File: src/rtl/pipe_ctrl_pkg.sv
// rtl/pipe_ctrl_pkg.sv - shared types and constants for the pipeline stall/flush sequencer
package pipe_ctrl_pkg;

  typedef enum logic [1:0] {
    RUN      = 2'd0,
    MEM_WAIT = 2'd1,
    HALTED   = 2'd2
  } pipe_state_t;

  localparam int PIPE_REG_IDX_W = 4;

  // Enable vector bit order, MSB first: {pc, if_id, id_ex, ex_mem, mem_wb}
  localparam int EN_W      = 5;
  localparam int EN_PC     = 4;
  localparam int EN_IF_ID  = 3;
  localparam int EN_ID_EX  = 2;
  localparam int EN_EX_MEM = 1;
  localparam int EN_MEM_WB = 0;

  localparam logic [EN_W-1:0] EN_ALL    = 5'b11111;
  localparam logic [EN_W-1:0] EN_NONE   = 5'b00000;
  localparam logic [EN_W-1:0] EN_FROZEN = 5'b00001;
  localparam logic [EN_W-1:0] EN_LDUSE  = 5'b00111;

endpackage

File: src/rtl/pipeline_controller_hazard_detect.sv
// rtl/pipeline_controller_hazard_detect.sv - combinational load-use compare of ID sources against the EX load destination
module hazard_detect
  import pipe_ctrl_pkg::*;
#(
  parameter int REG_IDX_W = PIPE_REG_IDX_W
) (
  input  logic [REG_IDX_W-1:0] id_Ra,
  input  logic [REG_IDX_W-1:0] id_Rb,
  input  logic [REG_IDX_W-1:0] id_Rc,
  input  logic                 id_useRa,
  input  logic                 id_useRb,
  input  logic                 id_useRc,
  input  logic [REG_IDX_W-1:0] ex_Rc,
  input  logic                 ex_memToReg,
  input  logic                 ex_regWrite,
  output logic                 load_use
);

  logic hit_a;
  logic hit_b;
  logic hit_c;

  always_comb begin
    hit_a    = id_useRa && (id_Ra == ex_Rc);
    hit_b    = id_useRb && (id_Rb == ex_Rc);
    hit_c    = id_useRc && (id_Rc == ex_Rc);
    load_use = ex_memToReg && ex_regWrite && (hit_a || hit_b || hit_c);
  end

endmodule

File: src/rtl/pipeline_controller.sv
// rtl/pipeline_controller.sv - stall/flush sequencer for the 5-stage pipeline with memory-wait watchdog
// Optional perf counters (stall_cycles, flush_events) are built when PIPE_PERF_CNT_EN is defined.
module pipeline_controller
  import pipe_ctrl_pkg::*;
#(
  parameter int REG_IDX_W   = PIPE_REG_IDX_W,
  parameter int MEM_TIMEOUT = 64,
  parameter int TO_CNT_W    = 8
) (
  input  logic                 clk,
  input  logic                 rst,
  input  logic [REG_IDX_W-1:0] id_Ra,
  input  logic [REG_IDX_W-1:0] id_Rb,
  input  logic [REG_IDX_W-1:0] id_Rc,
  input  logic                 id_useRa,
  input  logic                 id_useRb,
  input  logic                 id_useRc,
  input  logic [REG_IDX_W-1:0] ex_Rc,
  input  logic                 ex_memToReg,
  input  logic                 ex_regWrite,
  input  logic                 ex_branchTaken,
  input  logic                 mem_req,
  input  logic                 mem_ack,
  input  logic                 wb_halt,
  output logic                 pc_en,
  output logic                 if_id_en,
  output logic                 id_ex_en,
  output logic                 ex_mem_en,
  output logic                 mem_wb_en,
  output logic                 if_id_flush,
  output logic                 id_ex_flush,
  output logic                 mem_wb_flush,
  output logic                 halted,
`ifdef PIPE_PERF_CNT_EN
  output logic [31:0]          stall_cycles,
  output logic [31:0]          flush_events,
`endif
  output logic                 mem_err
);

  localparam logic [TO_CNT_W-1:0] TO_LIMIT = TO_CNT_W'(MEM_TIMEOUT);
  localparam logic [TO_CNT_W-1:0] CNT_MAX  = '1;

  pipe_state_t         state_q, state_d;
  logic [TO_CNT_W-1:0] cnt_q, cnt_d;
  logic                err_q, err_d;

  logic [EN_W-1:0] en;
  logic            fl_if_id;
  logic            fl_id_ex;
  logic            fl_mem_wb;
  logic            service;
  logic            load_use;

  hazard_detect #(
    .REG_IDX_W (REG_IDX_W)
  ) u_hazard_detect (
    .id_Ra       (id_Ra),
    .id_Rb       (id_Rb),
    .id_Rc       (id_Rc),
    .id_useRa    (id_useRa),
    .id_useRb    (id_useRb),
    .id_useRc    (id_useRc),
    .ex_Rc       (ex_Rc),
    .ex_memToReg (ex_memToReg),
    .ex_regWrite (ex_regWrite),
    .load_use    (load_use)
  );

  always_comb begin
    state_d   = state_q;
    cnt_d     = cnt_q;
    err_d     = err_q;
    en        = EN_ALL;
    fl_if_id  = 1'b0;
    fl_id_ex  = 1'b0;
    fl_mem_wb = 1'b0;
    service   = 1'b0;

    unique case (state_q)
      RUN: begin
        if (wb_halt) begin
          state_d = HALTED;
        end else if (mem_req && !mem_ack) begin
          en        = EN_FROZEN;
          fl_mem_wb = 1'b1;
          cnt_d     = TO_CNT_W'(1);
          state_d   = MEM_WAIT;
        end else begin
          service = 1'b1;
        end
      end
      MEM_WAIT: begin
        if (mem_ack) begin
          service = 1'b1;
          cnt_d   = '0;
          state_d = RUN;
        end else begin
          en        = EN_FROZEN;
          fl_mem_wb = 1'b1;
          if (cnt_q == TO_LIMIT) begin
            err_d   = 1'b1;
            state_d = HALTED;
          end else if (cnt_q != CNT_MAX) begin
            cnt_d = cnt_q + TO_CNT_W'(1);
          end
        end
      end
      default: begin
        en = EN_NONE;
      end
    endcase

    // Branch squash outranks load-use: the dependent instruction is being flushed anyway.
    if (service) begin
      if (ex_branchTaken) begin
        fl_if_id = 1'b1;
        fl_id_ex = 1'b1;
      end else if (load_use) begin
        en       = EN_LDUSE;
        fl_id_ex = 1'b1;
      end
    end

    if (!rst) begin
      en        = EN_NONE;
      fl_if_id  = 1'b0;
      fl_id_ex  = 1'b0;
      fl_mem_wb = 1'b0;
    end
  end

  always_ff @(posedge clk or negedge rst) begin
    if (!rst) begin
      state_q <= RUN;
      cnt_q   <= '0;
      err_q   <= 1'b0;
    end else begin
      state_q <= state_d;
      cnt_q   <= cnt_d;
      err_q   <= err_d;
    end
  end

  assign pc_en        = en[EN_PC];
  assign if_id_en     = en[EN_IF_ID];
  assign id_ex_en     = en[EN_ID_EX];
  assign ex_mem_en    = en[EN_EX_MEM];
  assign mem_wb_en    = en[EN_MEM_WB];
  assign if_id_flush  = fl_if_id;
  assign id_ex_flush  = fl_id_ex;
  assign mem_wb_flush = fl_mem_wb;
  assign halted       = rst && (state_q == HALTED);
  assign mem_err      = err_q;

`ifdef PIPE_PERF_CNT_EN
  logic [31:0] stall_q, stall_d;
  logic [31:0] flush_q, flush_d;

  always_comb begin
    stall_d = stall_q;
    flush_d = flush_q;
    if (!en[EN_PC] && (state_q != HALTED)) stall_d = stall_q + 32'd1;
    if (fl_if_id || fl_id_ex)              flush_d = flush_q + 32'd1;
  end

  always_ff @(posedge clk or negedge rst) begin
    if (!rst) begin
      stall_q <= '0;
      flush_q <= '0;
    end else begin
      stall_q <= stall_d;
      flush_q <= flush_d;
    end
  end

  assign stall_cycles = stall_q;
  assign flush_events = flush_q;
`endif

endmodule

File: config.mk
export PLATFORM = ihp-sg13g2
export DESIGN_NAME = pipeline_controller
export DESIGN_NICKNAME = d
export VERILOG_FILES = /design/src/rtl/pipe_ctrl_pkg.sv /design/src/rtl/pipeline_controller_hazard_detect.sv /design/src/rtl/pipeline_controller.sv
export SDC_FILE = /design/constraint.sdc
export NUM_CORES = 1
export LEC_CHECK = 0
export BUFFER_PORTS_ARGS = -buffer_cell sg13g2_buf_4
export CAP_MARGIN = 25
export CORE_AREA = 24 24 87 90
export CTS_CLUSTER_DIAMETER = 60
export CTS_CLUSTER_SIZE = 6
export DETAILED_ROUTE_END_ITERATION = 12
export DIE_AREA = 0 0 111 114
export MAX_ROUTING_LAYER = Metal4
export PLACE_DENSITY = 0.76
export SLEW_MARGIN = 20
export SYNTH_ARGS = -nofsm -noshare
export SYNTH_HDL_FRONTEND = slang
export SYNTH_SLANG_ARGS = --single-unit
File: constraint.sdc
create_clock -name clk -period 1.9 [get_ports clk]
set_input_delay 0.38 -clock clk [delete_from_list [all_inputs] [get_ports clk]]
set_output_delay 0.38 -clock clk [all_outputs]
set_load 0.05 [all_outputs]
After elaboration in Yosys (flattened, before gate mapping). Cells that the tools add are included.

Add/subtract/negate cells: 1. Eq/ne operators: 13. Muxes and demuxes: 35. Bitwise gates (word level): 1. Reduce and logical (&&, ||, !) cells: 15.

Operator list (count): $mux W8 (5); $mux W5 (7); $pmux W8 S2 (1); $mux W1 (14); $eq A4 B4 Y1 (3); $ne A3 B3 Y1 const B (4); $pmux W5 S2 (1); $add A8 B1 Y8 const B (1); $eq A8 B7 Y1 const B (1); $mux W2 (4); $ne A8 B8 Y1 const B (1); $logic_and A1 B1 Y1 (7); $reduce_and A3 Y1 (2); $reduce_and A5 Y1 (1); $ne A2 B2 Y1 const B (2); $pmux W1 S2 (2); $pmux W2 S2 (1); $eq A2 B1 Y1 const B (1); $eq A2 B2 Y1 const B (1); $logic_not A2 Y1 (1); $logic_or A1 B1 Y1 (2); $reduce_bool A2 Y1 (1); $logic_not A1 Y1 (1); $not A1 Y1 (1).

Register bits after elaboration: 11. Bits of input ports: 27. Output and inout port bits: 10.

Depth between registers and ports, before layout. Gate-level depths: netlist of the first run.

Depth in word-level cells: 9. Depth in mapped cells: 7. Depth with buffers taken out: 5.

By module. From an unflattened synthesis of the first run, not the netlist that was laid out.

Cells, all modules: 110. Area total of the unflattened synthesis: 1554.9 um^2.

Modules (own cells, without submodules): pipeline_controller (times used 1, cells an instance 91, area each 1302.7 um^2); hazard_detect (times used 1, cells an instance 19, area each 252.2 um^2).

Least setup slack after synthesis of the first run. OpenSTA, ideal clock, no wires.

Path kind: input to output. Start: in rst. End: out pc_en. Arrival time: 1.577 ns. Required time: 1.520 ns. Slack: -0.057 ns. Stages: 4. Cells stage by stage: nor2b_1 nand2_1 a21oi_1 buf_1.

Cells in the longest elaborated chain, start to end: 1.

Ends and longest elaborated chain: from (decl) (line pipeline_controller.sv:11) `input logic rst,`; $mux W5 (line pipeline_controller.sv:125) `if (!rst) begin`; to (decl) (line pipeline_controller.sv:25) `output logic pc_en,`.

Every way passes these cells.

Worst setup path in the final report of the first run.
Start: in ex_Rc[3]. End: out id_ex_flush.

Cells in the longest elaborated chain, start to end: 9.

Ends and longest elaborated chain: from (decl) (line pipeline_controller.sv:18) `input logic [REG_IDX_W-1:0] ex_Rc,`; $eq A4 B4 Y1 (on tied branches) (line pipeline_controller_hazard_detect.sv:24, pipeline_controller_hazard_detect.sv:25); $logic_and A1 B1 Y1 (on tied branches) (line pipeline_controller_hazard_detect.sv:24, pipeline_controller_hazard_detect.sv:25); $logic_or A1 B1 Y1 (line pipeline_controller_hazard_detect.sv:27) `load_use = ex_memToReg && ex_regWrite && (hit_a || hit_b || hit_c);`; $logic_or A1 B1 Y1 * (line pipeline_controller_hazard_detect.sv:27); $logic_and A1 B1 Y1 * (line pipeline_controller_hazard_detect.sv:27); $mux W1 * (line pipeline_controller.sv:119) `end else if (load_use) begin`; $mux W1 * (line pipeline_controller.sv:116) `if (ex_branchTaken) begin`; $mux W1 * (line pipeline_controller.sv:115) `if (service) begin`; $mux W1 * (line pipeline_controller.sv:125); to (decl) (line pipeline_controller.sv:31) `output logic id_ex_flush,`.

Every way passes the cells marked *; elsewhere a longest branch is shown, timed or not.

==> results of run 1 <==
## routing by layer
| layer | share of wire, % | up-vias | track usage (%) | wire length [um] |
|---|---|---|---|---|
| Metal5 | 0 | - | - | 0 |
| Metal4 | 0.57 | 0 | 0 | 21 |
| Metal3 | 39 | 6 | 5.88 | 1420 |
| Metal2 | 61 | 388 | 12.0 | 2240 |
| Metal1 | - | 480 | - | - |
## power groups by stage
stage          Combinational [W]  Sequential [W]   Clock, W
3_3_place_gp           0.0000764        0.000321          0
3_5_place_dp           0.0000786        0.000321          0
2_1_floorplan          0.0000339        0.000320          0
5_1_grt                0.0000852        0.000315  0.0000950
4_1_cts                0.0000788        0.000315  0.0000851
6_report               0.0000783        0.000316  0.0000798
## state kept, by name, summed over array words and instances, names as in the netlist
register  flops
mem_err       1
cnt_q         8
state_q       2
## critical path: stages
cell and delay (ps):
buf_4 70, xor2_1 100, nor4_1 140, nand4_1 170, a21o_1 150, a21oi_1 80
buf_4 140
## cell families (layout without fill, tap and decap cells)
| kind of cell | after synthesis | after routing | share of synthesized area [%] |
|---|---|---|---|
| compound gates | 24 | 24 | 15.7 |
| buf+inv | 13 | 51 | 6.77 |
| flops | 11 | 11 | 34.1 |
| xor+xnor | 10 | 10 | 9.19 |
| simple gates | 57 | 57 | 33.1 |
| mux | 1 | 1 | 1.15 |
## per-stage QoR
step / worst slack (ps) / utilization [%]
after floorplan: 99.7 / -
after global placement: 306 / 54.4
after detailed placement: 294 / 54.4
after CTS: 290 / 55.3
after global routing: 193 / 55.3
final: 284 / 55.3
## final timing paths
kind,slack (ps),endpoint,start,cells past startpoint
min,290,mem_err,mem_err,1
max in group asynchronous,1220,cnt_q[0],rst,2
min reg2reg,290,mem_err,mem_err,1
min in group asynchronous,420,cnt_q[7],rst,1
max,280,id_ex_flush,ex_Rc[3],7
max reg2reg,520,cnt_q[2],state_q[1],6
## Yosys cell counts, drive strengths merged, types with 4 or more instances
master and count:
a21o 4, a21oi 9, and2 6, buf 4, dfrbpq 11, inv 9
nand2 9, nand2b 6, nor2 7, nor2b 7, nor3 6, o21ai 6
xor2 7
## layout make-up
cell class              count  area (um^2)
fillers                   215         1700
flip-flops and latches     11          539
clock inverters             1         5.44
clock buffers               3         27.2
multi-input cells          92          940
inverters                   9         54.4
repair buffers             38          537
==> flow_summary.toml, run 1 <==
[outcome]
status = "finished, final reports clean"

[floorplan]
die_h_um = 114
dieArea_um2 = 12700
tap_cells = 0
row_count = 16
core_region_area_um2 = 3800
ios = 37
die_x_um = 111
start_util_pct = 41.6

[placement]
gp_routability_congestion = 0.633
placed_cells = 150
hpwl_um = 3190
place_area_um2 = 2070
io_buffers = 36

[layout]
fin_area_um2 = 2100
area_growth_pct = 33.1
mostFrequentLayoutCells = "36 x buf_4, 11 x dfrbpq_1, 9 x inv_1, 9 x nand2_1, 8 x a21oi_1"
layout.cells.non_filler = 154
drive_gt1_share_pct = 28.6
n_antenna_cell = 0
final_common_cell = "buf_4"
nets = 182

[worst_setup_path]
cp.required_ps = 1520
arrival_ps = 1240
setup.worst_path.end_class = "output pin"
worstSetupPathType = "input pin to output pin"
crit_fanout = 3
start_kind = "input pin"

[drt]
num_vias = 874
drt_pass1_iterations = 4
post_drt_wl_per_cell_um = 23.9
viasPerCell = 5.68
wl_um = 3680
ant_nets = 0
first_iter_violations = 56
route.detailed.drc = 0

[clock_tree]
cts_buffer_depth = 2
cts_resized = 0
h-tree-depth = 1
cts.sinks = 11
cts_tree = "done"
postCtsSetupRepairBufs = 0
insertion_delay_ps = 160
cts-hold-fix-buffers = 0
path_clk_slew_ps = 60
root_buffer = "buf_2"
cts_buffers = 3

[logic_synthesis]
synth.top_cell.area_share_pct = 34.1
ys_ff_latch = 11
synth_cell_types = 29
synthTopCellsByArea = "dfrbpq_1 34%, xor2_1 6.4%, a21oi_1 5.2%"
ys.flop_type = "dfrbpq_1"
synth_cells = 116
syn-cell-area_um2 = 1580
ys_seq_area_share_pct = 34.1
yosysTopAreaCell = "dfrbpq_1"
yosysWarnings = 1
syn_area_per_cell_um2 = 13.6
synth_nets = 143

[timing]
hold_violations = 0
slew_violations = 0
period_minus_slack_ps = 1620
rsz0062_at_grt = "no"
worst_slew_pin_slew_ps = 461
holdWs_ps = 291
finClkSkew_ps = 0.758
slew_headroom_pct = 81.6
fin_crit_sh_pct = 85.1
fin_setup_tns_ps = 0
setup_viol = 0
fmax_ghz = 0.619
drv_fanout = 0

[global_routing]
grt_max_degree = 9
antenna_found_initial = 0
grt_pass1_vias = 928
grt_use_total_pct = 5.94
overflow = 0
grt_pass1_wl_um = 5930

[power_and_ir_drop]
power_frac_comb_pct = 16.5
p_sw_share_pct = 17.4
power.total_w = 0.000474
p_leak_nw = 121
powerDensity_nw_per_um2 = 225
seqPwrFrac_pct = 66.6
clkPwrFrac_pct = 16.9
p_sw_w = 0.0000824
vdd_drop_max_v = 0.00140
internal-power_w = 0.000391

[flow_run]
max_cap_viol_count = 0

[hold_path]
hold_path.class = "flip-flop to flip-flop"
(Power assumes the default switching activity.)
==> run 2: changes to the inputs <==
CELL_PAD_IN_SITES_DETAIL_PLACEMENT = 0   (was unset)
CELL_PAD_IN_SITES_GLOBAL_PLACEMENT = 1   (was unset)
CORE_AREA = unset   (was 24 24 87 90)
CORE_MARGIN = 24   (was unset)
CORE_UTILIZATION = 40   (was unset)
DIE_AREA = unset   (was 0 0 111 114)
PLACE_DENSITY = 0.94   (was 0.76)
SYNTH_HIERARCHICAL = 1   (was unset)
==> flow_summary.toml, run 2 <==
[timing]
worst_slew_pin_slew_ps = 235
fin_setup_tns_ps = 0
rsz0062_at_grt = "no"
finClkSkew_ps = 7.61
fin_crit_sh_pct = 87.2
setup_viol = 0
drv_fanout = 0
period_minus_slack_ps = 1660
slew_headroom_pct = 90.6
slew_violations = 0
hold_violations = 0
fmax_ghz = 0.604

[logic_synthesis]
ys_seq_area_share_pct = 34.7
synth_cell_types = 26
ys_ff_latch = 11
ys.flop_type = "dfrbpq_1"
yosysTopAreaCell = "dfrbpq_1"
synth_cells = 110
syn-cell-area_um2 = 1550
syn_area_per_cell_um2 = 14.1
synthTopCellsByArea = "dfrbpq_1 35%, xor2_1 8.4%, a21oi_1 6.4%"
synth_common_cells = "11 x a21oi_1, 11 x dfrbpq_1, 11 x o21ai_1"
synth.top_cell.area_share_pct = 34.7
synth_nets = 137
yosysWarnings = 4

[placement]
io_buffers = 36
gp_routability_congestion = 0.615
hpwl_um = 3470
placed_cells = 146

[worst_setup_path]
cp.required_ps = 1520
start_kind = "input pin"
arrival_ps = 1280
setup.worst_path.end_class = "output pin"
crit_fanout = 3
worstSetupPathType = "input pin to output pin"
r2r_cells = 5

[clock_tree]
cts_buffers = 3
cts_buffer_depth = 2
path_clk_slew_ps = 70
insertion_delay_ps = 170
cts_resized = 0
root_buffer = "buf_2"
cts_tree = "done"
cts-hold-fix-buffers = 0
cts.sinks = 11
postCtsSetupRepairBufs = 0
h-tree-depth = 1

[drt]
wl_um = 4100
num_vias = 923
post_drt_wl_per_cell_um = 27.3
viasPerCell = 6.15
route.detailed.drc = 0
drt_pass1_iterations = 4
ant_nets = 0
first_iter_violations = 64

[layout]
drive_gt1_share_pct = 28.0
layout.cells.non_filler = 150
area_growth_pct = 34.8
mostFrequentLayoutCells = "36 x buf_4, 11 x o21ai_1, 11 x a21oi_1, 11 x dfrbpq_1, 9 x xor2_1"
largest_register_ffs = 8
final_common_cell = "buf_4"
n_antenna_cell = 0
nets = 178
largest-register = "cnt_q"

[power_and_ir_drop]
seqPwrFrac_pct = 60.9
p_leak_nw = 102
vdd_drop_max_v = 0.00242
powerDensity_nw_per_um2 = 321
power.total_w = 0.000673
p_sw_w = 0.000179
internal-power_w = 0.000494
p_sw_share_pct = 26.5
power_frac_comb_pct = 26.5
clkPwrFrac_pct = 12.6

[floorplan]
die_x_um = 110
tap_cells = 0
ios = 37
core_region_area_um2 = 3510
dieArea_um2 = 12200
row_count = 15
die_h_um = 110
start_util_pct = 44.3

[hold_path]
worstHoldPathCells = 1
hold_path.class = "flip-flop to flip-flop"

[flow_run]
max_cap_viol_count = 0

[outcome]
status = "finished, final reports clean"

[global_routing]
antenna_found_initial = 0
grt_pass1_vias = 979
grt_max_degree = 9
grt_use_total_pct = 6.58
overflow = 0
grt_pass1_wl_um = 6350
[run 2: cell count changes in the layout (fill, tap and decap cells not counted), moves of 3 or more]
cell / change
a21oi_1: +3
and3_1: +3
nand2_1: -5
nand2b_1: -5
nand3_1: +4
nor2_1: -3
nor2b_1: -3
nor3_1: -3
o21ai_1: +5
[run 2: cells by family (layout without fill, tap and decap cells)]
group / count (synthesis) / in the layout / synth area share (%)
compound gates: 28 / 28 / 17.9
xor+xnor: 12 / 12 / 11.2
buf+inv: 11 / 51 / 5.48
flops: 11 / 11 / 34.7
simple gates: 48 / 48 / 30.8
[run 2: metrics by stage]
stage / setup slack, ps / cell area, um^2 / hold slack (ps) / util (%)
after CTS: 244 / 2100 / 309 / 59.7
final: 244 / 2100 / 303 / 59.7
after detailed placement: 246 / 2060 / 288 / 58.8
after global routing: 193 / 2100 / 325 / 59.7
after floorplan: 92.7 / 1560 / 298 / -
after global placement: 240 / 2060 / 278 / 58.8
[run 2: path summary, 6_finish.rpt]
path | slack, ps | from | endpoint
worst max-delay path | 240 | ex_Rc[0] | id_ex_flush
worst min register to register | 300 | mem_err | mem_err
min in group asynchronous | 610 | rst | cnt_q[5]
worst max register to register | 610 | state_q[0] | cnt_q[7]
max in group asynchronous | 980 | rst | cnt_q[1]
worst min-delay path | 300 | mem_err | mem_err
[run 2: critical path, cell delays in order]
cell	delay, ps
buf_4	80
xnor2_1	90
nand4_1	120
nor4_1	150
or3_1	150
or2_1	70
and3_1	120
buf_4	130
[run 2: layout make-up]
class                      instances  area (um^2)
clock buffer                       3         27.2
timing repair buffer              40          552
inverter                           7         38.1
fill                             199         1420
sequential                        11          539
clock inverter                     1         5.44
multi-input combinational         88          934
[run 2: per-layer routing]
| layer | vias up | GRT usage, % | routed length [um] |
|---|---|---|---|
| Metal5 | - | - | 0 |
| Metal4 | 0 | 0 | 50 |
| Metal1 | 488 | - | - |
| Metal3 | 14 | 7.04 | 1540 |
| Metal2 | 421 | 12.6 | 2510 |
[run 2: power by group through the flow]
stage                     Combinational, W  Sequential [W]   Clock, W
after global routing              0.000198        0.000415  0.0000983
after floorplan                   0.000124        0.000412          0
after CTS                         0.000178        0.000411  0.0000851
after detailed placement          0.000176        0.000417          0
after global placement            0.000170        0.000417          0
final                             0.000178        0.000410  0.0000847
==> run 3: changes to the inputs <==
PLACE_DENSITY = unset   (was 0.94)
PLACE_DENSITY_LB_ADDON = 0.05   (was unset)
==> flow_summary.toml, run 3 (synthesis results as in run 2) <==
[timing]
hold_violations = 0
period_minus_slack_ps = 1660
fin_crit_sh_pct = 87.2
fmax_ghz = 0.604
finClkSkew_ps = 1.85
worst_slew_pin_slew_ps = 233
fin_setup_tns_ps = 0
drv_fanout = 0
rsz0062_at_grt = "no"
holdWs_ps = 301
slew_violations = 0
setup_viol = 0
slew_headroom_pct = 90.7

[layout]
ff_latch_area_um2 = 539
nets = 178
fill_cells = 202
largest-register = "cnt_q"
final_common_cell = "buf_4"
largest_register_ffs = 8
fin_area_um2 = 2100
mostFrequentLayoutCells = "36 x buf_4, 11 x o21ai_1, 11 x a21oi_1, 11 x dfrbpq_1, 9 x xor2_1"
layout.cells.non_filler = 150
n_antenna_cell = 0
area_growth_pct = 34.8
multiInputGateArea_um2 = 934
drive_gt1_share_pct = 28.0

[power_and_ir_drop]
internal-power_w = 0.000494
vdd_drop_max_v = 0.00230
p_sw_w = 0.000183
p_sw_share_pct = 27.0
clkPwrFrac_pct = 12.7
p_leak_nw = 100
seqPwrFrac_pct = 61.2
power_frac_comb_pct = 26.1
powerDensity_nw_per_um2 = 323

[drt]
ant_nets = 0
drt_pass1_iterations = 3
post_drt_wl_per_cell_um = 26.7
viasPerCell = 6.02
first_iter_violations = 83
wl_um = 4000
dr_wl_metal3_um = 1710
num_vias = 903
wl_metal4_um = 27
top_layer = "Metal4"
route.detailed.drc = 0
wl_metal2_um = 2270

[floorplan]
dieArea_um2 = 12200
die_h_um = 110
tap_cells = 0
ios = 37
core_region_area_um2 = 3510
die_x_um = 110
start_util_pct = 44.3
row_count = 15

[worst_setup_path]
worstSetupPathType = "input pin to output pin"
start_kind = "input pin"
crit_fanout = 3
arrival_ps = 1280
setup.worst_path.end_class = "output pin"
cp.required_ps = 1520

[clock_tree]
root_buffer = "buf_2"
path_clk_slew_ps = 70
cts_tree = "done"
cts-hold-fix-buffers = 0
insertion_delay_ps = 170
cts_buffers = 3
postCtsSetupRepairBufs = 0
cts.sinks = 11
cts_resized = 0
cts_buffer_depth = 2
h-tree-depth = 1

[global_routing]
grt_pass1_wl_um = 6410
grt_use_total_pct = 6.63
overflow = 0
antenna_found_initial = 0
grt_max_degree = 9
grt_pass1_vias = 973

[placement]
hpwl_um = 3370
gp_routability_congestion = 0.702
io_buffers = 36
place_area_um2 = 2060
placed_cells = 146

[flow_run]
max_cap_viol_count = 0

[hold_path]
hold_path.class = "flip-flop to flip-flop"

[outcome]
status = "finished, final reports clean"
==> run 3: cell counts in the layout (fill, tap and decap cells not counted) <==
No cell type changed its count.
==> run 3: path summary, 6_finish.rpt <==
path,slack [ps],depth (start not counted),end,start
max reg2reg,680,5,cnt_q[3],state_q[0]
min,300,1,mem_err,mem_err
max in group asynchronous,1050,3,state_q[0],rst
min reg2reg,300,1,mem_err,mem_err
min in group asynchronous,590,2,cnt_q[5],rst
max,240,8,id_ex_flush,ex_Rc[1]
==> run 3: power groups by stage <==
stage | Combinational [W] | Clock (W) | Sequential, W
3_3_place_gp | 0.000171 | 0 | 0.000417
6_report | 0.000177 | 0.0000859 | 0.000414
2_1_floorplan | 0.000124 | 0 | 0.000412
5_1_grt | 0.000196 | 0.0000976 | 0.000420
3_5_place_dp | 0.000175 | 0 | 0.000419
4_1_cts | 0.000177 | 0.0000865 | 0.000414
==> run 3: final cells by class <==
type                       count  share of cell area (%)
multi-input combinational     88                    44.6
timing repair buffer          40                    26.3
clock inverter                 1                   0.260
clock buffer                   3                    1.30
inverter                       7                    1.82
sequential                    11                    25.7
==> run 3: stage by stage <==
stage	utilization [%]	setup slack, ps	total power, W
2_1_floorplan	-	92.7	0.000536
5_1_grt	59.7	147	0.000713
3_3_place_gp	58.8	258	0.000588
6_report	59.7	243	0.000677
4_1_cts	59.7	228	0.000677
3_5_place_dp	58.8	232	0.000595
==> run 3: worst max-delay path, stage by stage <==
cell and delay, ps:
buf_4 80, xnor2_1 90, nand4_1 130, nor4_1 140
or3_1 140, or2_1 70, and3_1 120, buf_4 130
==> run 3: routing by layer <==
metal | up-vias | global-route usage (%)
Metal1 | 487 | -
Metal4 | 0 | 0
Metal5 | - | -
Metal2 | 412 | 12.1
Metal3 | 4 | 7.51
